==> src/rtl/sort_pkg.sv <==
// -----------------------------------------------------------------------------
// sort_pkg
// Shared definitions for both ends of the layer-sort handshake.
// It holds the frame constants, the bit positions of each frame field, the
// responder state enum and a few 4-bit helpers.
// The initiator side imports this same package.
// -----------------------------------------------------------------------------
package sort_pkg;

   localparam logic [15:0] SYNC    = 16'hBEEF;
   localparam logic [3:0]  HDR_REQ = 4'hA;
   localparam logic [3:0]  HDR_ACK = 4'h5;

   // frame layout: HDR | PWR | SRC_ID | DST_ID | SYNC
   localparam int HDR_MSB    = 31;
   localparam int HDR_LSB    = 28;
   localparam int PWR_MSB    = 27;
   localparam int PWR_LSB    = 24;
   localparam int SRC_MSB    = 23;
   localparam int SRC_LSB    = 20;
   localparam int DST_MSB    = 19;
   localparam int DST_LSB    = 16;
   localparam int SYNC_MSB   = 15;
   localparam int SYNC_LSB   = 0;

   typedef enum logic [2:0] {
      ST_IDLE,
      ST_LISTEN,
      ST_QUAL,
      ST_ACK,
      ST_DONE,
      ST_FAULT
   } sort_state_e;

   function automatic logic [3:0] sat_inc4(input logic [3:0] v);
      return (v == 4'hF) ? v : v + 4'd1;
   endfunction

   function automatic logic [3:0] max4(input logic [3:0] a, input logic [3:0] b);
      return (a > b) ? a : b;
   endfunction

   // The acknowledge frame carries our ID as source and ID+1 (mod 16) as
   // destination, so it passes the same consistency rule as a request.
   function automatic logic [31:0] ack_frame(input logic [3:0] pwr, input logic [3:0] id);
      logic [3:0] id_nxt;
      id_nxt = id + 4'd1;
      return {HDR_ACK, pwr, id, id_nxt, SYNC};
   endfunction

endpackage

==> src/rtl/sort_frame_decode.sv <==
// -----------------------------------------------------------------------------
// sort_frame_decode
// Purely combinational check of a received frame: the request header, the
// sync word, and DST_ID == SRC_ID + 1 (4-bit wrap).
// Ports:
//   frame_i   [31:0]  received inter-die word
//   valid_o           frame is a well-formed sort request
//   src_id_o  [3:0]   sender ID field
//   dst_id_o  [3:0]   candidate ID field
//   pwr_o     [3:0]   power field
// -----------------------------------------------------------------------------
module sort_frame_decode
   import sort_pkg::*;
(
   input  logic [31:0] frame_i,
   output logic        valid_o,
   output logic [3:0]  src_id_o,
   output logic [3:0]  dst_id_o,
   output logic [3:0]  pwr_o
);

   logic [3:0] src_nxt;

   assign src_id_o = frame_i[SRC_MSB:SRC_LSB];
   assign dst_id_o = frame_i[DST_MSB:DST_LSB];
   assign pwr_o    = frame_i[PWR_MSB:PWR_LSB];
   assign src_nxt  = src_id_o + 4'd1;

   assign valid_o = (frame_i[HDR_MSB:HDR_LSB] == HDR_REQ) &&
                    (frame_i[SYNC_MSB:SYNC_LSB] == SYNC) &&
                    (dst_id_o == src_nxt);

endmodule

==> src/rtl/sort_responder.sv <==
// -----------------------------------------------------------------------------
// sort_responder
// Upper-die end of the layer-sort handshake. The block qualifies request
// frames from the die below and adopts the carried chip ID. It then drives an
// acknowledge frame, re-acknowledges retransmissions, and flags illegal IDs.
// Optional build macro SORT_RESP_TIMEOUT_EN adds a LISTEN watchdog. After
// TIMEOUT_CYCLES cycles in LISTEN with no valid request, the block raises
// id_err and goes to FAULT.
// Ports:
//   clk, rst_n   clock, asynchronous active-low reset
//   en           responder enable (ignored once in DONE/FAULT)
//   data_in      inter-die receive bus
//   data_out     inter-die transmit bus, zero unless acknowledging
//   tx_out       high while an ack frame is on data_out
//   chip_id      adopted ID
//   id_valid     ID has been adopted
//   pwr_level    highest power field seen at accept / re-accept
//   id_err       sticky error: illegal ID, re-ack limit, or watchdog
//
// state     | meaning
// ----------+------------------------------------------------------------
// ST_IDLE   | disabled, waiting for en
// ST_LISTEN | waiting for a valid request frame
// ST_QUAL   | counting consecutive identical requests
// ST_ACK    | ack frame on the bus (output lags state by one cycle)
// ST_DONE   | ID adopted, watching for retransmissions
// ST_FAULT  | terminal error, only reset leaves
// -----------------------------------------------------------------------------
module sort_responder
   import sort_pkg::*;
#(
   parameter int unsigned MATCH_CYCLES   = 2,
   parameter int unsigned ACK_CYCLES     = 4,
   parameter int unsigned MAX_REACK      = 3,
   parameter int unsigned TIMEOUT_CYCLES = 1000
) (
   input  logic        clk,
   input  logic        rst_n,
   input  logic        en,
   input  logic [31:0] data_in,
   output logic [31:0] data_out,
   output logic        tx_out,
   output logic [3:0]  chip_id,
   output logic        id_valid,
   output logic [3:0]  pwr_level,
   output logic        id_err
);

   localparam logic [3:0] MATCH_N   = 4'(MATCH_CYCLES);
   localparam logic [3:0] ACK_LOAD  = 4'(ACK_CYCLES - 1);
   localparam logic [3:0] REACK_MAX = 4'(MAX_REACK);

   logic       req_valid;
   logic [3:0] req_src, req_dst, req_pwr;
   logic [7:0] req_key;

   sort_frame_decode u_decode (
      .frame_i  (data_in),
      .valid_o  (req_valid),
      .src_id_o (req_src),
      .dst_id_o (req_dst),
      .pwr_o    (req_pwr)
   );

   assign req_key = {req_src, req_dst};

   sort_state_e state_q, state_d;
   logic [7:0]  key_q, key_d;
   logic [3:0]  match_q, match_d;
   logic [3:0]  pwr_cap_q, pwr_cap_d;
   logic [3:0]  ack_cnt_q, ack_cnt_d;
   logic [3:0]  reack_q, reack_d;
   logic [3:0]  chip_q, chip_d;
   logic        idv_q, idv_d;
   logic [3:0]  pwr_lvl_q, pwr_lvl_d;
   logic        err_q, err_d;
   logic        tx_q, tx_d;
   logic [31:0] dout_q, dout_d;
   logic        accept;
   logic [3:0]  match_inc;
   logic [3:0]  pwr_max;

`ifdef SORT_RESP_TIMEOUT_EN
   localparam logic [15:0] WD_LOAD = 16'(TIMEOUT_CYCLES - 1);
   logic [15:0] wd_q, wd_d;
`else
   logic [31:0] timeout_unused;
   assign timeout_unused = TIMEOUT_CYCLES;
`endif

   assign match_inc = sat_inc4(match_q);
   assign pwr_max   = max4(pwr_cap_q, req_pwr);

   always_comb begin
      state_d   = state_q;
      key_d     = key_q;
      match_d   = match_q;
      pwr_cap_d = pwr_cap_q;
      ack_cnt_d = ack_cnt_q;
      reack_d   = reack_q;
      chip_d    = chip_q;
      idv_d     = idv_q;
      pwr_lvl_d = pwr_lvl_q;
      err_d     = err_q;
      accept    = 1'b0;
`ifdef SORT_RESP_TIMEOUT_EN
      wd_d      = WD_LOAD;
`endif

      unique case (state_q)
         ST_IDLE: begin
            if (en) state_d = ST_LISTEN;
         end
         ST_LISTEN: begin
            if (req_valid) begin
               key_d     = req_key;
               match_d   = 4'd1;
               pwr_cap_d = req_pwr;
               state_d   = ST_QUAL;
               accept    = (4'd1 >= MATCH_N);
            end
`ifdef SORT_RESP_TIMEOUT_EN
            else if (wd_q == '0) begin
               err_d   = 1'b1;
               state_d = ST_FAULT;
            end else begin
               wd_d = wd_q - 16'd1;
            end
`endif
         end
         ST_QUAL: begin
            if (!req_valid) begin
               match_d = '0;
               state_d = ST_LISTEN;
            end else if (req_key == key_q) begin
               match_d   = match_inc;
               pwr_cap_d = pwr_max;
               accept    = (match_inc >= MATCH_N);
            end else begin
               // a changed key restarts qualification on the new frame
               key_d     = req_key;
               match_d   = 4'd1;
               pwr_cap_d = req_pwr;
               accept    = (4'd1 >= MATCH_N);
            end
         end
         ST_ACK: begin
            if (ack_cnt_q == '0) state_d = ST_DONE;
            else                 ack_cnt_d = ack_cnt_q - 4'd1;
         end
         ST_DONE: begin
            if (req_valid && (req_dst == chip_q)) begin
               if (reack_q >= REACK_MAX) begin
                  err_d   = 1'b1;
                  state_d = ST_FAULT;
               end else begin
                  reack_d   = sat_inc4(reack_q);
                  pwr_lvl_d = max4(pwr_lvl_q, req_pwr);
                  ack_cnt_d = ACK_LOAD;
                  state_d   = ST_ACK;
               end
            end
         end
         ST_FAULT: ;
         default: state_d = ST_IDLE;
      endcase

      if (accept) begin
         match_d = '0;
         // ID 0 only arises when the sender sits at 4'hF and wrapped
         if (req_dst == 4'd0) begin
            err_d   = 1'b1;
            state_d = ST_FAULT;
         end else begin
            chip_d    = req_dst;
            idv_d     = 1'b1;
            pwr_lvl_d = pwr_cap_d;
            reack_d   = '0;
            ack_cnt_d = ACK_LOAD;
            state_d   = ST_ACK;
         end
      end

      if (!en && (state_q != ST_DONE) && (state_q != ST_FAULT)) begin
         state_d   = ST_IDLE;
         key_d     = '0;
         match_d   = '0;
         pwr_cap_d = '0;
         ack_cnt_d = '0;
         reack_d   = '0;
         chip_d    = '0;
         idv_d     = 1'b0;
         pwr_lvl_d = '0;
      end
   end

   // Transmit side follows the current state, so the ack lags the entry into
   // ACK by one cycle. Gating with en makes a mid-ACK disable clear the bus
   // together with the state.
   assign tx_d   = (state_q == ST_ACK) && en;
   assign dout_d = tx_d ? ack_frame(pwr_lvl_q, chip_q) : '0;

   always_ff @(posedge clk or negedge rst_n) begin
      if (!rst_n) begin
         state_q   <= ST_IDLE;
         key_q     <= '0;
         match_q   <= '0;
         pwr_cap_q <= '0;
         ack_cnt_q <= '0;
         reack_q   <= '0;
         chip_q    <= '0;
         idv_q     <= 1'b0;
         pwr_lvl_q <= '0;
         err_q     <= 1'b0;
         tx_q      <= 1'b0;
         dout_q    <= '0;
`ifdef SORT_RESP_TIMEOUT_EN
         wd_q      <= '0;
`endif
      end else begin
         state_q   <= state_d;
         key_q     <= key_d;
         match_q   <= match_d;
         pwr_cap_q <= pwr_cap_d;
         ack_cnt_q <= ack_cnt_d;
         reack_q   <= reack_d;
         chip_q    <= chip_d;
         idv_q     <= idv_d;
         pwr_lvl_q <= pwr_lvl_d;
         err_q     <= err_d;
         tx_q      <= tx_d;
         dout_q    <= dout_d;
`ifdef SORT_RESP_TIMEOUT_EN
         wd_q      <= wd_d;
`endif
      end
   end

   assign data_out  = dout_q;
   assign tx_out    = tx_q;
   assign chip_id   = chip_q;
   assign id_valid  = idv_q;
   assign pwr_level = pwr_lvl_q;
   assign id_err    = err_q;

endmodule

==> config.mk <==
export PLATFORM = asap7
export DESIGN_NAME = sort_responder
export DESIGN_NICKNAME = d
export VERILOG_FILES = /design/src/rtl/sort_pkg.sv /design/src/rtl/sort_frame_decode.sv /design/src/rtl/sort_responder.sv
export SDC_FILE = /design/constraint.sdc
export NUM_CORES = 1
export LEC_CHECK = 0
export ABC_CLOCK_PERIOD_IN_PS = 558
export BUFFER_PORTS_ARGS = -buffer_cell BUFx4_ASAP7_75t_R
export CAP_MARGIN = 20
export CORE_MARGIN = 1
export CORE_UTILIZATION = 30
export CORNER = WC
export DETAILED_ROUTE_END_ITERATION = 10
export GPL_TIMING_DRIVEN = 1
export HOLD_SLACK_MARGIN = 8.0
export PLACE_DENSITY_LB_ADDON = 0.05
export SYNTH_ARGS = -nofsm -noshare
export SYNTH_HDL_FRONTEND = slang
export SYNTH_SLANG_ARGS = --single-unit
==> constraint.sdc <==
# times in ps, capacitances in fF
create_clock -name clk -period 558 [get_ports clk]
set_input_delay 55.8 -clock clk [delete_from_list [all_inputs] [get_ports clk]]
set_output_delay 55.8 -clock clk [all_outputs]
set_load 5 [all_outputs]
==> asap7_excerpts/config.mk <==
# Some lines of asap7/config.mk
# A value set with ?= is a default, which the design's own settings replace.
export DONT_USE_CELLS          = *x1p*_ASAP7* *xp*_ASAP7*
export DONT_USE_CELLS          += SDF* ICG*
export IO_PLACER_H             ?= M4
export IO_PLACER_V             ?= M5
export PLACE_DENSITY ?= 0.60
export MIN_ROUTING_LAYER       ?= M2
export MIN_CLK_ROUTING_LAYER   ?= M4
export MAX_ROUTING_LAYER       ?= M7
==> asap7_excerpts/tech.lef <==
# Some lines of asap7/lef/asap7_tech_1x_201209.lef
LAYER M2
  TYPE ROUTING ;
  DIRECTION HORIZONTAL ;
  WIDTH 0.018 ;
  PITCH 0.045 0.036 ;
END M2
LAYER M3
  TYPE ROUTING ;
  DIRECTION VERTICAL ;
  PITCH 0.036 ;
  WIDTH 0.018 ;
END M3
LAYER M4
  TYPE ROUTING ;
  DIRECTION HORIZONTAL ;
  PITCH 0.048 ;
  WIDTH 0.024 ;
END M4
LAYER M5
  TYPE ROUTING ;
  DIRECTION VERTICAL ;
  PITCH 0.048 ;
  WIDTH 0.024 ;
END M5
LAYER M6
  TYPE ROUTING ;
  DIRECTION HORIZONTAL ;
  PITCH 0.064 ;
  WIDTH 0.032 ;
END M6
LAYER M7
  TYPE ROUTING ;
  DIRECTION VERTICAL ;
  PITCH 0.064 ;
  WIDTH 0.032 ;
  TYPE ROUTING ;
  DIRECTION VERTICAL ;
END M7
# Some lines of asap7/lef/asap7sc7p5t_28_R_1x_220121a.lef
SITE asap7sc7p5t
  CLASS CORE ;
  SIZE 0.054 BY 0.270 ;
END asap7sc7p5t
==> asap7_excerpts/setRC.tcl <==
# Some lines of asap7/setRC.tcl
# kohm/um and fF/um, for estimates until the routed wires are extracted.
set_layer_rc -layer M2 -resistance 4.62311E-02 -capacitance 1.84542E-01
set_layer_rc -layer M3 -resistance 3.63251E-02 -capacitance 1.53955E-01
set_layer_rc -layer M4 -resistance 2.03083E-02 -capacitance 1.89434E-01
set_layer_rc -layer M5 -resistance 1.93005E-02 -capacitance 1.71593E-01
set_layer_rc -layer M6 -resistance 1.18619E-02 -capacitance 1.76146E-01
set_layer_rc -layer M7 -resistance 1.25311E-02 -capacitance 1.47030E-01
set_wire_rc -signal -resistance 3.23151E-02 -capacitance 1.73323E-01
set_wire_rc -clock -resistance 5.13971E-02 -capacitance 1.44549E-01
==> asap7_excerpts/cells.lib <==
/* Excerpt of the cell library that the flow read, with its values unchanged. It holds, for a
   selection of cell families, the type with the most total area after synthesis of the first run.
   Some cells of the worst setup path after synthesis of the first run are included. Delay tables
   are given for some arcs of that path, cut to the rows and columns near its slews and loads. Where
   several tables fit an arc's edges, the slowest sets its delay; tables that set no delay on this
   path are left out. All files have the units and conditions of the first. Everything else is left
   out. */
/* asap7/lib/NLDM/asap7sc7p5t_AO_RVT_SS_nldm_211120.lib.gz */
library (asap7sc7p5t_AO_RVT_SS_nldm_211120) {
  delay_model : table_lookup;
  capacitive_load_unit (1,ff);
  leakage_power_unit : "1pW";
  time_unit : "1ps";
  voltage_unit : "1V";
  input_threshold_pct_fall : 50;
  input_threshold_pct_rise : 50;
  nom_temperature : 100;
  nom_voltage : 0.63;
  output_threshold_pct_fall : 50;
  output_threshold_pct_rise : 50;
  slew_lower_threshold_pct_fall : 10;
  slew_lower_threshold_pct_rise : 10;
  slew_upper_threshold_pct_fall : 90;
  slew_upper_threshold_pct_rise : 90;
  operating_conditions (PVT_0P63V_100C) {
    process : 1;
    temperature : 100;
    voltage : 0.63;
  }
  lu_table_template (delay_template_7x7_x1) {
    variable_1 : input_net_transition;
    variable_2 : total_output_net_capacitance;
  }
  cell (AO21x1_ASAP7_75t_R) {
    area : 0.08748;
    leakage_power () {
      value : 1595.57;
    }
    pin (Y) {
      direction : output;
      function : "(A1 * A2) + (B)";
    }
    pin (A1) {
      direction : input;
      capacitance : 0.514506;
    }
    pin (A2) {
      direction : input;
      capacitance : 0.528252;
    }
    pin (B) {
      direction : input;
      capacitance : 0.529141;
    }
  }
  cell (AOI221x1_ASAP7_75t_R) {
    area : 0.20412;
    pin (Y) {
      direction : output;
      function : "(!A1 * !B1 * !C) + (!A1 * !B2 * !C) + (!A2 * !B1 * !C) + (!A2 * !B2 * !C)";
      timing () {
        related_pin : "B1";
        timing_sense : negative_unate;
        timing_type : combinational;
        when : "(A1 * !A2 * B2 * !C)";
        cell_fall (delay_template_7x7_x1) {
          index_1 ("5, 10, 20");
          index_2 ("2.88, 5.76, 11.52");
          values ( \
            "37.6444, 62.8641, 113.132", \
            "39.22, 64.4672, 114.661", \
            "42.5772, 67.8615, 117.998" \
          );
        }
      }
    }
    pin (A1) {
      direction : input;
      capacitance : 0.820883;
    }
    pin (A2) {
      direction : input;
      capacitance : 0.775728;
    }
    pin (B1) {
      direction : input;
      capacitance : 0.822134;
    }
    pin (B2) {
      direction : input;
      capacitance : 0.782233;
    }
    pin (C) {
      direction : input;
      capacitance : 0.816621;
    }
  }
}
/* asap7/lib/NLDM/asap7sc7p5t_INVBUF_RVT_SS_nldm_220122.lib.gz */
library (asap7sc7p5t_INVBUF_RVT_SS_nldm_211120) {
  lu_table_template (delay_template_7x7_x1) {
    variable_1 : input_net_transition;
    variable_2 : total_output_net_capacitance;
  }
  cell (BUFx2_ASAP7_75t_R) {
    area : 0.0729;
    leakage_power () {
      value : 1885.9;
    }
    pin (Y) {
      direction : output;
      function : "A";
    }
    pin (A) {
      direction : input;
      capacitance : 0.5065;
    }
  }
  cell (INVx1_ASAP7_75t_R) {
    area : 0.04374;
    leakage_power () {
      value : 707.158;
    }
    pin (Y) {
      direction : output;
      function : "!A";
      timing () {
        related_pin : "A";
        timing_sense : negative_unate;
        timing_type : combinational;
        cell_rise (delay_template_7x7_x1) {
          index_1 ("40, 80");
          index_2 ("0.72, 1.44, 2.88");
          values ( \
            "20.1677, 26.8262, 36.9058", \
            "26.7299, 36.0015, 49.924" \
          );
        }
      }
    }
    pin (A) {
      direction : input;
      capacitance : 0.578766;
    }
  }
}
/* asap7/lib/NLDM/asap7sc7p5t_OA_RVT_SS_nldm_211120.lib.gz */
library (asap7sc7p5t_OA_RVT_SS_nldm_211120) {
  lu_table_template (delay_template_7x7_x1) {
    variable_1 : input_net_transition;
    variable_2 : total_output_net_capacitance;
  }
  cell (OA211x2_ASAP7_75t_R) {
    area : 0.11664;
    pin (Y) {
      direction : output;
      function : "(A1 * B * C) + (A2 * B * C)";
      timing () {
        related_pin : "B";
        timing_sense : positive_unate;
        timing_type : combinational;
        when : "(A1 * !A2 * C)";
        cell_rise (delay_template_7x7_x1) {
          index_1 ("20, 40");
          index_2 ("1.44, 2.88");
          values ( \
            "42.9015, 49.4173", \
            "48.0849, 54.5806" \
          );
        }
      }
    }
    pin (A1) {
      direction : input;
      capacitance : 0.452518;
    }
    pin (A2) {
      direction : input;
      capacitance : 0.481403;
    }
    pin (B) {
      direction : input;
      capacitance : 0.364942;
    }
    pin (C) {
      direction : input;
      capacitance : 0.375156;
    }
  }
}
/* asap7/lib/NLDM/asap7sc7p5t_SEQ_RVT_SS_nldm_220123.lib */
library (asap7sc7p5t_SEQ_RVT_SS_nldm_220123) {
  cell (DFFASRHQNx1_ASAP7_75t_R) {
    area : 0.37908;
    leakage_power () {
      value : 4004.39;
    }
    pin (QN) {
      direction : output;
      function : "IQN";
    }
    pin (CLK) {
      direction : input;
      capacitance : 0.433982;
    }
    pin (D) {
      direction : input;
      capacitance : 0.527811;
    }
    pin (RESETN) {
      direction : input;
      capacitance : 0.704025;
    }
    pin (SETN) {
      direction : input;
      capacitance : 1.02641;
    }
    ff (IQN,IQNN) {
      clear : "!SETN";
      clocked_on : "CLK";
      next_state : "!D";
      preset : "!RESETN";
    }
  }
}
/* asap7/lib/NLDM/asap7sc7p5t_SIMPLE_RVT_SS_nldm_211120.lib.gz */
library (asap7sc7p5t_SIMPLE_RVT_SS_nldm_211120) {
  lu_table_template (delay_template_7x7_x1) {
    variable_1 : input_net_transition;
    variable_2 : total_output_net_capacitance;
  }
  cell (AND3x1_ASAP7_75t_R) {
    area : 0.08748;
    leakage_power () {
      value : 1507.8;
    }
    pin (Y) {
      direction : output;
      function : "(A * B * C)";
      timing () {
        related_pin : "A";
        timing_sense : positive_unate;
        timing_type : combinational;
        cell_rise (delay_template_7x7_x1) {
          index_1 ("40, 80");
          index_2 ("2.88, 5.76");
          values ( \
            "58.3239, 77.2968", \
            "67.7861, 86.8712" \
          );
        }
      }
    }
    pin (A) {
      direction : input;
      capacitance : 0.548668;
    }
    pin (B) {
      direction : input;
      capacitance : 0.511133;
    }
    pin (C) {
      direction : input;
      capacitance : 0.510343;
    }
  }
  cell (OR2x6_ASAP7_75t_R) {
    area : 0.17496;
    pin (Y) {
      direction : output;
      function : "(A) + (B)";
      timing () {
        related_pin : "A";
        timing_sense : positive_unate;
        timing_type : combinational;
        cell_fall (delay_template_7x7_x1) {
          index_1 ("80, 160");
          index_2 ("2.88, 5.76, 11.52");
          values ( \
            "60.0085, 64.4594, 71.4494", \
            "75.0837, 79.8018, 87.0867" \
          );
        }
      }
    }
    pin (A) {
      direction : input;
      capacitance : 0.949366;
    }
    pin (B) {
      direction : input;
      capacitance : 0.935059;
    }
  }
}
Yosys cells after proc, flatten, opt, wreduce, memory -nomap -nowiden

Cells that the tools add are included.

Bits in registers: 69
Input port bits: 35
Output and inout bits: 43
Logic and storage cells: 126

Add/subtract/negate cells: 5
$lt $le $gt $ge: 4
Eq/ne operators: 24
Mux-type cells: 64
Reduce and logical (&&, ||, !) cells: 17

Operators by type and width:

| cell                                                                   | number |
|---|---|
| 4-bit 2-to-1 mux                                                       | 34 |
| 8-bit 2-to-1 mux                                                       | 4 |
| 31-bit 2-to-1 mux                                                      | 1 |
| 3-bit 2-to-1 mux                                                       | 9 |
| 4-bit one-hot mux with 2 select lines                                  | 3 |
| 4-bit inequality test (second input constant)                          | 5 |
| 3-bit inequality test (second input constant)                          | 6 |
| 3-bit one-hot mux with 6 select lines                                  | 1 |
| 4-bit by 1-bit adder with 4-bit output (second input constant)         | 4 |
| 16-bit equality test (second input constant)                           | 1 |
| 8-bit one-hot mux with 2 select lines                                  | 1 |
| 4-bit equality test (second input constant)                            | 3 |
| 1-bit 2-to-1 mux                                                       | 11 |
| 4-bit equality test                                                    | 2 |
| 8-bit equality test                                                    | 1 |
| 4-bit by 2-bit >= comparator with 1-bit output (second input constant) | 2 |
| 4-bit greater-than comparator                                          | 2 |
| 4-bit zero test                                                        | 2 |
| 3-bit by 2-bit equality test with 1-bit output (second input constant) | 2 |
| 3-bit equality test (second input constant)                            | 2 |
| 1-bit logical AND                                                      | 6 |
| 6-bit AND reduction                                                    | 1 |
| 2-bit AND reduction                                                    | 2 |
| 4-bit AND reduction                                                    | 1 |
| other kinds (8)                                                        | 8 |

Depth between registers and ports, before layout

Gate-level depths: netlist of the first run.

Word-level depth: 9
Depth in mapped cells: 9
Mapped depth without buffers: 7

Modules after synthesis

Synthesis of the first run repeated with hierarchy kept, for this count alone.

Cell total of the unflattened synthesis: 342
Area total of the unflattened synthesis: 45.504 um^2

By module, submodules not included:

| module            | instances | cells an instance | area each (um^2) | sequential area each (um^2) |
|---|---|---|---|---|
| sort_responder    | 1         | 304               | 41.918           | 17.817 |
| sort_frame_decode | 1         | 38                | 3.587            | 0.000 |

Least setup slack after synthesis of the first run

OpenSTA, ideal clock, no wires.

Path type: reg2reg
Start: reg state_q[1]
End: reg pwr_cap_q[0]
Setup time: 32.4 ps
Arrival: 477.6 ps
Required time: 525.6 ps
Path slack: 47.9 ps
Stages on the path, launching flop included: 9
Buffers on the path: 1
Clock period less this slack: 510.1 ps
Cells stage by stage: DFFASRHQNx1 > INVx1 > AND3x1 > AND2x2 > AOI221x1 > OR2x6 > NAND2x1 > OA211x2 > BUFx6f

Longest elaborated chain between the ends: 4
Elaborated cells between the ends (all ways): 8
Those cells by class: eq/ne: 4; mux: 2; reduce/logical: 2

Ends and longest elaborated chain:

| element                                                                       | RTL line              | RTL |
|---|---|---|
| start, declared                                                               | sort_responder.sv:67  | `sort_state_e state_q, state_d;` |
| start signal, assigned                                                        | sort_responder.sv:221 | `state_q <= state_d;` |
| branches (longest 3 deep; another with 4-bit one-hot mux with 2 select lines) | n/a                   |  |
| 4-bit 2-to-1 mux *                                                            | sort_responder.sv:184 | `if (!en && (state_q != ST_DONE) && (state_q != ST_FAULT)) begin` |
| named net pwr_cap_d[0]                                                        | sort_responder.sv:70  | `logic [3:0] pwr_cap_q, pwr_cap_d;` |
| end signal, assigned                                                          | sort_responder.sv:224 | `pwr_cap_q <= pwr_cap_d;` |
| end, declared                                                                 | sort_responder.sv:70  |  |

Mark *: on every way through the listed nets, which the timed path passes.
A chain may end at the register's enable or synchronous reset.

Worst setup path after layout of the first run

Start: reg key_q[7]
End: reg state_q[1]

Longest elaborated chain between the ends: 6
Elaborated cells between the ends (all ways): 13
Those cells by class: eq/ne: 7; mux: 5; reduce/logical: 1

Ends and longest elaborated chain:

| element                                                           | RTL line              | RTL |
|---|---|---|
| start, declared                                                   | sort_responder.sv:68  | `logic [7:0] key_q, key_d;` |
| start signal, assigned                                            | sort_responder.sv:222 | `key_q <= key_d;` |
| 8-bit equality test *                                             | sort_responder.sv:135 | `end else if (req_key == key_q) begin` |
| 1-bit 2-to-1 mux *                                                | sort_responder.sv:135 |  |
| 1-bit 2-to-1 mux *                                                | sort_responder.sv:132 | `if (!req_valid) begin` |
| 1-bit 2-to-1 mux *                                                | n/a                   |  |
| 4-bit inequality test (no line), or another cell as far along     | n/a                   |  |
| 6-bit AND reduction (no line) or 3-bit 2-to-1 mux (tied branches) | n/a                   |  |

Every way passes the cells marked *; elsewhere a longest branch is shown, timed or not.

Use of the excerpt's cells after synthesis of the first run

Cells by type:

| library cell                  | number | area of all instances (um^2) |
|---|---|---|
| DFFASRHQNx1                   | 47     | 17.817 |
| AND3x1                        | 31     | 2.712 |
| INVx1                         | 57     | 2.493 |
| BUFx2                         | 30     | 2.187 |
| AO21x1                        | 22     | 1.925 |
| OA211x2                       | 13     | 1.516 |
| AOI221x1                      | 2      | 0.408 |
| OR2x6                         | 1      | 0.175 |
| types not in the excerpt (40) | 160    | 20.077 |
| total                         | 363    | 49.310 |

Cell delays on the worst setup path before layout of the first run

OpenSTA, ideal clock, no wires.

Path type: reg2reg
Clock arrival at the launching flip-flop: 0.0 ps

Arcs:

| library cell | pins      | transitions  | input slew (ps) | output load (fF) | cell delay (ps) | output arrival (ps) |
|---|---|---|---|---|---|---|
| DFFASRHQNx1  | CLK to QN | rise to fall | 0.0             | 3.10             | 103.6           | 103.6 |
| INVx1        | A to Y    | fall to rise | 62.2            | 2.09             | 37.4            | 141.1 |
| AND3x1       | A to Y    | rise to rise | 45.8            | 5.22             | 75.1            | 216.1 |
| AND2x2       | B to Y    | rise to rise | 81.8            | 0.81             | 46.1            | 262.3 |
| AOI221x1     | B1 to Y   | rise to fall | 16.7            | 5.24             | 62.2            | 324.5 |
| OR2x6        | A to Y    | fall to fall | 122.4           | 4.22             | 70.1            | 394.6 |
| NAND2x1      | B to Y    | fall to rise | 24.5            | 0.36             | 16.3            | 410.9 |
| OA211x2      | B to Y    | rise to rise | 28.2            | 1.12             | 43.6            | 454.5 |
| BUFx6f       | A to Y    | rise to rise | 20.4            | 0.53             | 23.2            | 477.6 |

Arrival: 477.6 ps
Required time: 525.6 ps
Path slack: 47.9 ps

==> impl_metrics.ini, run 1 <==
[run_status]
status = finished clean

[clock_tree]
clk_pin_slew_ps = 43
clk_latency_ps = 87
postCtsHoldBufs = 1
cts-root-buf = BUFx4
cts_tree = done
numCtsBuffers = 5
cts_setup_buffers = 0
htreeDepth = 2
cts_resized = 0
clock_sinks = 47
cts_max_path_buffers = 2

[yosys]
ys_async_sr_fraction = 1.00
synth_top_area_cell = DFFASRHQNx1
ys_warn_count = 1
ys_types = 48
synth_seq_cells = 47
synth_cells = 363
syn_area_per_cell_um2 = 0.136
syn_area_um2 = 49.3
ys_seq_area_frac = 0.361
synth_area_leaders = DFFASRHQNx1 36%, AND3x1 5.5%, INVx1 5.1%
synth-main-ff-cell = DFFASRHQNx1
yosysTopAreaCellShare = 0.361

[power_and_ir_drop]
pwr-share-comb = 0.442
p_clk_frac = 0.172
p_per_area_nw_per_um2 = 4580
power.leakage_nw = 671
ir_drop_v = 0.00119
intPower_uw = 171
switching_share = 0.371
power.switching_uw = 101
seqPwrFrac = 0.387
power_uw = 273

[critical_path]
crit_top_cell = AND5x2
slowest_delay_ps = 116
path_buf_inv = 0
critPathKind = reg -> reg
startpoint_type = flip-flop
path_delay_family = simple AND/OR/NAND/NOR gates
cp.required_ps = 618
worstPathMaxFanout = 7
cp_cell_sequence = XOR2x2, AND4x2, AND5x2, AND5x2, OA21x2, AND4x1, AO21x2
crit_arrival_ps = 582
cp_slowest_cell = DFFASRHQNx1
end_kind = flip-flop

[grt]
grt-ovfl-total = 0
grt_start_max_net_pins = 48
grt_pass1_vias = 3353
grt_first_pass_wirelength_um = 1750
track_usage = 0.0629

[floorplanning]
die_h_um = 14.8
start_util = 0.305
fp.coreArea_um2 = 162
rows = 47
die_area_um2 = 220
die_w_um = 14.8
io_pins = 78

[layout]
final_cells = 558
postLayoutCoreUtil = 0.368
postLayoutCellArea_um2 = 59.5
syn2layout_area_growth_pct = 20.7
antennaDiodeCount = 0
nets = 498
drive_gt1_frac = 0.362
nFillCells = 853

[placed_design]
post-place-ws_ps = 28.6
placed_cell_area_um2 = 58.6
port_buffers = 72
dp_hpwl_um = 882
gp_congestion = 0.525
post-place-cells = 549

[timing]
finalSetupViolCount = 0
timing.setup.tns_ps = 0
whs_ps = 18.9
period_needed_ps = 522
grt_setup_unrepaired = no
worstMarginPinSlew_ps = 172
drv_slew = 0
slew_headroom = 0.461
hold_violations = 0
fmax_ghz = 1.92
min_period_over_period = 0.935
finClkSkew_ps = 5.68
layout_setup_ws_ps = 36.3

[job]
drv_cap = 0

[hold_path]
hold_path_class = in -> async

[routing]
wl_per_cell_um = 2.00
drt_pass1_iterations = 4
drc = 0
dr_total_vias = 3469
wl_um = 1120
vias_per_cell = 6.22
ant_nets = 0
drt_iter0_markers = 71
==> kinds of logic after synthesis <==
kind of cell / share of synthesized area
AO/OA/AOI/OAI: 0.160
XOR/XNOR: 0.0872
adder cells (fa/ha/maj): 0.00532
buffers and inverters: 0.128
flip-flops: 0.361
other: 0.00177
AND/OR/NAND/NOR: 0.257
==> synthesized netlist by cell type (2+ instances only) <==
cell         count
NAND3x1          5
AOI211x1         3
AO21x2           2
AO21x1          22
AOI221x1         2
AND2x2          12
MAJx2            2
AND3x1          31
BUFx2           30
XOR2x1           6
AOI21x1          5
OA22x2           2
OA21x2           5
OR3x1            6
DFFASRHQNx1     47
OR2x2            7
AND5x1           5
AND4x1          12
AO31x2           3
OR5x1            2
XOR2x2           8
OAI22x1          2
XNOR2x2          9
INVx1           57
NOR3x1           2
OA211x2         13
XNOR2x1          3
BUFx6f           8
NAND2x1         16
OR4x1            6
AND5x2           3
AND4x2           4
NOR2x1           8
==> sequential cells by signal (all words and copies together), names as in the netlist <==
| signal | count |
|---|---|
| id_err | 1 |
| ack_cnt_q | 4 |
| pwr_cap_q | 4 |
| match_q | 1 |
| key_q | 8 |
| pwr_level | 4 |
| chip_id | 4 |
| data_out | 13 |
| id_valid | 1 |
| reack_q | 4 |
| state_q | 3 |
==> cell type report <==
class                      count  area (um^2)  area share
multi-input combinational    216         25.1       0.422
sequential                    47         17.8       0.299
timing repair buffer          84         8.22       0.138
clock buffer                   7        0.758      0.0127
inverter                      57         2.49      0.0419
clock inverter                 1        0.102     0.00172
tap                           94         2.74      0.0461
tie                           52         2.27      0.0382
==> power groups by stage <==
stage | sequential (mW) | clock (mW) | combinational [mW]
floorplan | 0.105 | 0 | 0.105
CTS | 0.106 | 0.0480 | 0.121
detailed placement | 0.107 | 0 | 0.121
global route | 0.107 | 0.0502 | 0.127
finish | 0.105 | 0.0469 | 0.120
global placement | 0.108 | 0 | 0.120
==> layout by cell type, fill, tap and decap left out, types with 6 or more instances in the layout <==
master	synthesis	routed
OR2x2	7	7
OR4x1	6	6
AO21x1	22	22
XOR2x1	6	6
DFFASRHQNx1	47	47
OR3x1	6	6
BUFx2	30	13
AND2x2	12	12
INVx1	57	57
XOR2x2	8	8
NAND2x1	16	16
OA211x2	13	13
AND3x1	31	31
XNOR2x2	9	9
NOR2x1	8	8
BUFx4	0	77
TIEHIx1	1	47
AND4x1	12	12
==> metal layers <==
layer	GRT usage	vias up	wire length (um)
M1	-	1347	-
M6	0	0	0
M5	0.0246	0	53
M7	0	-	0
M3	0.126	162	541
M4	0.0171	49	57
M2	0.139	1911	465
==> worst paths after layout <==
kind / to / slack (ps) / start / depth (start not counted)
min in group clk: data_out[25] / 21 / en / 2
worst min register to register: reack_q[1] / 92 / reack_q[1] / 1
worst max-delay path: state_q[1] / 36 / key_q[7] / 7
worst min-delay path: chip_id[3] / 19 / rst_n / 2
worst max register to register: state_q[1] / 36 / key_q[7] / 7
max in group asynchronous: ack_cnt_q[0] / 491 / rst_n / 2
No activity file was read; power rests on OpenSTA's default activity.
==> inputs of run 2 (changes only) <==
- CORE_UTILIZATION: 30 -> 41
==> run 2 against run 1 <==
Net effect:
- die area down 23%
- core utilization increased by 13 points
- design area down 0.66%
- worst setup slack got worse by 9.8 ps
- global-route usage rose by 1.1 points
- first-iteration DRC count is 13% lower
- routed wire length is 11% lower
- sequential power is essentially flat
- combinational power about the same
- clock power is 3% higher
- non-clock buffer count down 1
- critical path type unchanged
==> impl_metrics.ini, run 2 (synthesis results as in run 1) <==
[run_status]
status = finished clean

[critical_path]
crit_top_cell = AND5x2
end_kind = flip-flop
ff2ff_path_depth = 7
cp_cell_sequence = XOR2x2, AND4x2, AND5x2, AND5x2, OA21x2, AND4x1, AO21x2
cp_slowest_cell = DFFASRHQNx1
crit_arrival_ps = 588
r2r_end = state_q[1]
reg2reg_from = key_q[4]
crit_start = key_q[4]
slowest_delay_ps = 113
r2r_setup_slack_ps = 27
worstPathMaxFanout = 9
endpoint = state_q[1]
critPathKind = reg -> reg
startpoint_type = flip-flop
cp.required_ps = 614

[placed_design]
dp_hpwl_um = 784
post-place-ws_ps = 29.0
port_buffers = 72
placed_cell_area_um2 = 58.1
gp_congestion = 0.555

[power_and_ir_drop]
ir_drop_v = 0.00161
power.leakage_nw = 670
p_per_area_nw_per_um2 = 4630

[floorplanning]
io_pins = 78
die_area_um2 = 168
fp.coreArea_um2 = 118
rows = 40
die_h_um = 13.0
start_util = 0.419
die_w_um = 13.0

[routing]
drc = 0
drt_pass1_iterations = 3
vias_per_cell = 6.26
drt_iter0_markers = 62
dr_total_vias = 3401
wl_per_cell_um = 1.82
wl_um = 989
ant_nets = 0

[timing]
finClkSkew_ps = 6.93
drv_slew = 0
grt_setup_unrepaired = no
whs_ps = 22.3
hold_violations = 0
worstMarginPinSlew_ps = 175
timing.setup.tns_ps = 0
layout_setup_ws_ps = 26.5
min_period_over_period = 0.952
slew_headroom = 0.452
finalSetupViolCount = 0
period_needed_ps = 531
fmax_ghz = 1.88

[grt]
grt_pass1_vias = 3273
grt_first_pass_wirelength_um = 1610
grt-ovfl-total = 0
grt_start_max_net_pins = 48
track_usage = 0.0742

[hold_path]
hold_path_class = in -> async

[clock_tree]
clk_pin_slew_ps = 43
htreeDepth = 2
clock_sinks = 47
numCtsBuffers = 5
cts-root-buf = BUFx4
cts_tree = done
cts_max_path_buffers = 2
cts_resized = 0
clk_latency_ps = 85

[layout]
postLayoutCellArea_um2 = 59.1
nets = 497
layout_common_cells = 77 x BUFx4, 57 x INVx1, 47 x DFFASRHQNx1, 47 x TIEHIx1, 31 x AND3x1
multi_input_area_um2 = 25.1
regArea_um2 = 17.8
largest_register_ffs = 13
postLayoutCoreUtil = 0.502
drive_gt1_frac = 0.361
syn2layout_area_growth_pct = 19.9
antennaDiodeCount = 0
nFillCells = 643
final_common_cell = BUFx4

[job]
drv_cap = 0
-- run 2: cell count changes in the layout (fill, tap and decap cells not counted), sizes merged --
cell / delta
BUF: -1
-- run 2: power by group --
| part | internal, mW | total (mW) | switching, mW |
|---|---|---|---|
| clock | 0.0228 | 0.0484 | 0.0255 |
| sequential | 0.0850 | 0.105 | 0.0199 |
| combinational | 0.0660 | 0.120 | 0.0536 |
| total | 0.174 | 0.274 | 0.0990 |
-- run 2: area by class of cell --
cell class	instances	share of cell area
clock buffer	7	0.0146
clock inverter	1	0.00148
inverter	57	0.0422
multi-input combinational	216	0.425
sequential	47	0.301
tap	80	0.0395
tie	52	0.0385
timing repair buffer	83	0.138
-- run 2: how the worst min path moves through the flow --
| stage | start | to | cells past startpoint |
|---|---|---|---|
| 5_1_grt | en | data_out[25] | 2 |
| 3_3_place_gp | reack_q[1] | reack_q[1] | 1 |
| 4_1_cts | en | data_out[27] | 2 |
| 3_5_place_dp | reack_q[1] | reack_q[1] | 1 |
| 2_1_floorplan | rst_n | ack_cnt_q[0] | 0 |
| 6_report | rst_n | ack_cnt_q[2] | 2 |
-- run 2: metrics by stage --
stage               std cells  total power [mW]
global route              543             0.285
CTS                       543             0.275
global placement          534             0.226
finish                    543             0.274
detailed placement        534             0.227
floorplan                 413             0.210
-- run 2: metal layers --
layer	routed length [um]	part of all wire	vias to the layer above	GRT usage
M1	-	-	1343	-
M2	404	0.41	1882	0.172
M3	478	0.48	153	0.148
M4	83	0.084	23	0.0256
M5	22	0.022	0	0.0178
M6	0	0	0	0
M7	0	0	-	0
-- run 2: repair_timing --
| item | CTS | global route |
|---|---|---|
| setup buffers | 0 | 0 |
| hold buffers | 1 | 0 |
| endpoints found under the hold margin | 47 | 0 |
-- run 2: worst max-delay path, delay by kind of cell (launching register included) --
family | cells | cell delay, ps
compound gates | 2 | 69
xor+xnor | 1 | 59
simple gates | 4 | 259
flops | 1 | 113
==> inputs of run 3 (changes only) <==
- CAP_MARGIN: 20 -> 40
- CORE_ASPECT_RATIO: unset -> 1.4
- TNS_END_PERCENT: unset -> 5
==> run 3 against run 2 <==
Net effect:
- non-clock buffer count is 3 higher
- die area is 0.37% higher
- highest routed layer unchanged
- hold slack worse by 2.0 ps
- largest power group unchanged
- critical path depth stayed put
- critical endpoint unchanged
- design area is 0.91% higher
- routed wire length is 4.3% higher
- largest cell class unchanged
- via count is 1.9% higher
- core utilization is 0.73 points higher
- sequential power hardly changed
==> impl_metrics.ini, run 3 (synthesis results as in run 1) <==
[critical_path]
r2r_setup_slack_ps = 34
cp.required_ps = 613
cp_slowest_cell = DFFASRHQNx1
crit_arrival_ps = 579
worstPathMaxFanout = 7
end_kind = flip-flop
r2r_end = state_q[1]
cp_cell_sequence = XOR2x1, AND4x1, AND5x2, AND5x2, OA21x2, AND4x1, AO21x2
ff2ff_path_depth = 7
reg2reg_from = key_q[2]
endpoint = state_q[1]
critPathKind = reg -> reg
startpoint_type = flip-flop
slowest_delay_ps = 114
crit_start = key_q[2]

[layout]
nets = 500
syn2layout_area_growth_pct = 21.0
antennaDiodeCount = 0
layout_common_cells = 77 x BUFx4, 57 x INVx1, 47 x DFFASRHQNx1, 47 x TIEHIx1, 31 x AND3x1
nFillCells = 689
drive_gt1_frac = 0.365
largest_register_ffs = 13
final_common_cell = BUFx4

[timing]
finClkSkew_ps = 6.72
min_period_over_period = 0.939
finalSetupViolCount = 0
timing.setup.tns_ps = 0
grt_setup_unrepaired = no
hold_violations = 0
period_needed_ps = 524
slew_headroom = 0.456
fmax_ghz = 1.91
worstMarginPinSlew_ps = 174
drv_slew = 0
whs_ps = 20.3

[power_and_ir_drop]
power.leakage_nw = 674
p_per_area_nw_per_um2 = 4550
ir_drop_v = 0.00123

[routing]
drt_iter0_markers = 57
ant_nets = 0
drt_pass1_iterations = 2
wl_um = 1030
wl_per_cell_um = 1.84
drc = 0
dr_total_vias = 3467
vias_per_cell = 6.19

[floorplanning]
rows = 47
fp.coreArea_um2 = 117
die_area_um2 = 169
io_pins = 78
start_util = 0.421
die_w_um = 11.3
die_h_um = 15.0

[placed_design]
dp_hpwl_um = 828
gp_congestion = 0.564
port_buffers = 72

[clock_tree]
clock_sinks = 47
cts_resized = 0
cts_max_path_buffers = 2
htreeDepth = 2
clk_latency_ps = 84
cts_setup_buffers = 0
clk_pin_slew_ps = 42
postCtsHoldBufs = 1
cts-root-buf = BUFx4
cts_tree = done
numCtsBuffers = 5

[job]
drv_cap = 0

[grt]
grt_pass1_vias = 3366
grt_start_max_net_pins = 48
grt-ovfl-total = 0
grt_first_pass_wirelength_um = 1640
track_usage = 0.0758

[run_status]
status = finished clean

[hold_path]
hold_path_class = in -> async
[run 3: cell types whose count changed in the layout (fill, tap and decap cells not counted), sizes merged]
cell	change
BUF	+3
[run 3: through the flow]
step | setup slack, ps | area, um^2 | std cells | util | power (mW)
after global placement | 38.0 | 58.7 | 551 | 0.501 | 0.227
after detailed placement | 35.4 | 58.7 | 551 | 0.501 | 0.228
after CTS | 31.4 | 59.6 | 560 | 0.509 | 0.273
final | 34.0 | 59.6 | 560 | 0.509 | 0.272
after floorplan | 47.9 | 51.5 | 413 | - | 0.210
after global routing | 19.7 | 59.6 | 560 | 0.509 | 0.281
[run 3: routing by layer]
metal | part of all wire | vias up | global-route usage | wire [um]
M7 | 0 | - | 0 | 0
M6 | 0 | 0 | 0 | 0
M5 | 0.047 | 0 | 0.0275 | 48
M4 | 0.064 | 39 | 0.0201 | 66
M3 | 0.53 | 146 | 0.164 | 543
M2 | 0.36 | 1932 | 0.156 | 373
M1 | - | 1350 | - | -
[run 3: final cells by class]
type / instances / area, um^2 / share of cell area
tie cells: 52 / 2.27 / 0.0381
clock buffers: 7 / 0.758 / 0.0127
repair buffers: 86 / 8.37 / 0.140
well taps: 94 / 2.74 / 0.0460
multi-input cells: 216 / 25.1 / 0.421
flip-flops and latches: 47 / 17.8 / 0.299
clock inverters: 1 / 0.102 / 0.00171
inverters: 57 / 2.49 / 0.0418
[run 3: worst min path at each step]
| stage | from | to | slack, ps | cells past startpoint |
|---|---|---|---|---|
| floorplan | rst_n | ack_cnt_q[0] | 28 | 0 |
| global placement | reack_q[1] | reack_q[1] | 91 | 1 |
| detailed placement | reack_q[1] | reack_q[1] | 91 | 1 |
| CTS | rst_n | key_q[3] | 23 | 2 |
| global route | rst_n | chip_id[2] | 22 | 2 |
| finish | rst_n | key_q[3] | 20 | 2 |
[run 3: power breakdown]
part / internal [mW] / leakage, nW / switching, mW
sequential: 0.0850 / 99.0 / 0.0202
combinational: 0.0660 / 561 / 0.0544
clock: 0.0197 / 14.3 / 0.0255
total: 0.171 / 674 / 0.100
[run 3: critical path: cells and delay by family, from the launching register on]
kind / cells / cell delay (ps)
AO/OA/AOI/OAI: 2 / 69
XOR/XNOR: 1 / 42
flip-flops: 1 / 114
AND/OR/NAND/NOR: 4 / 268
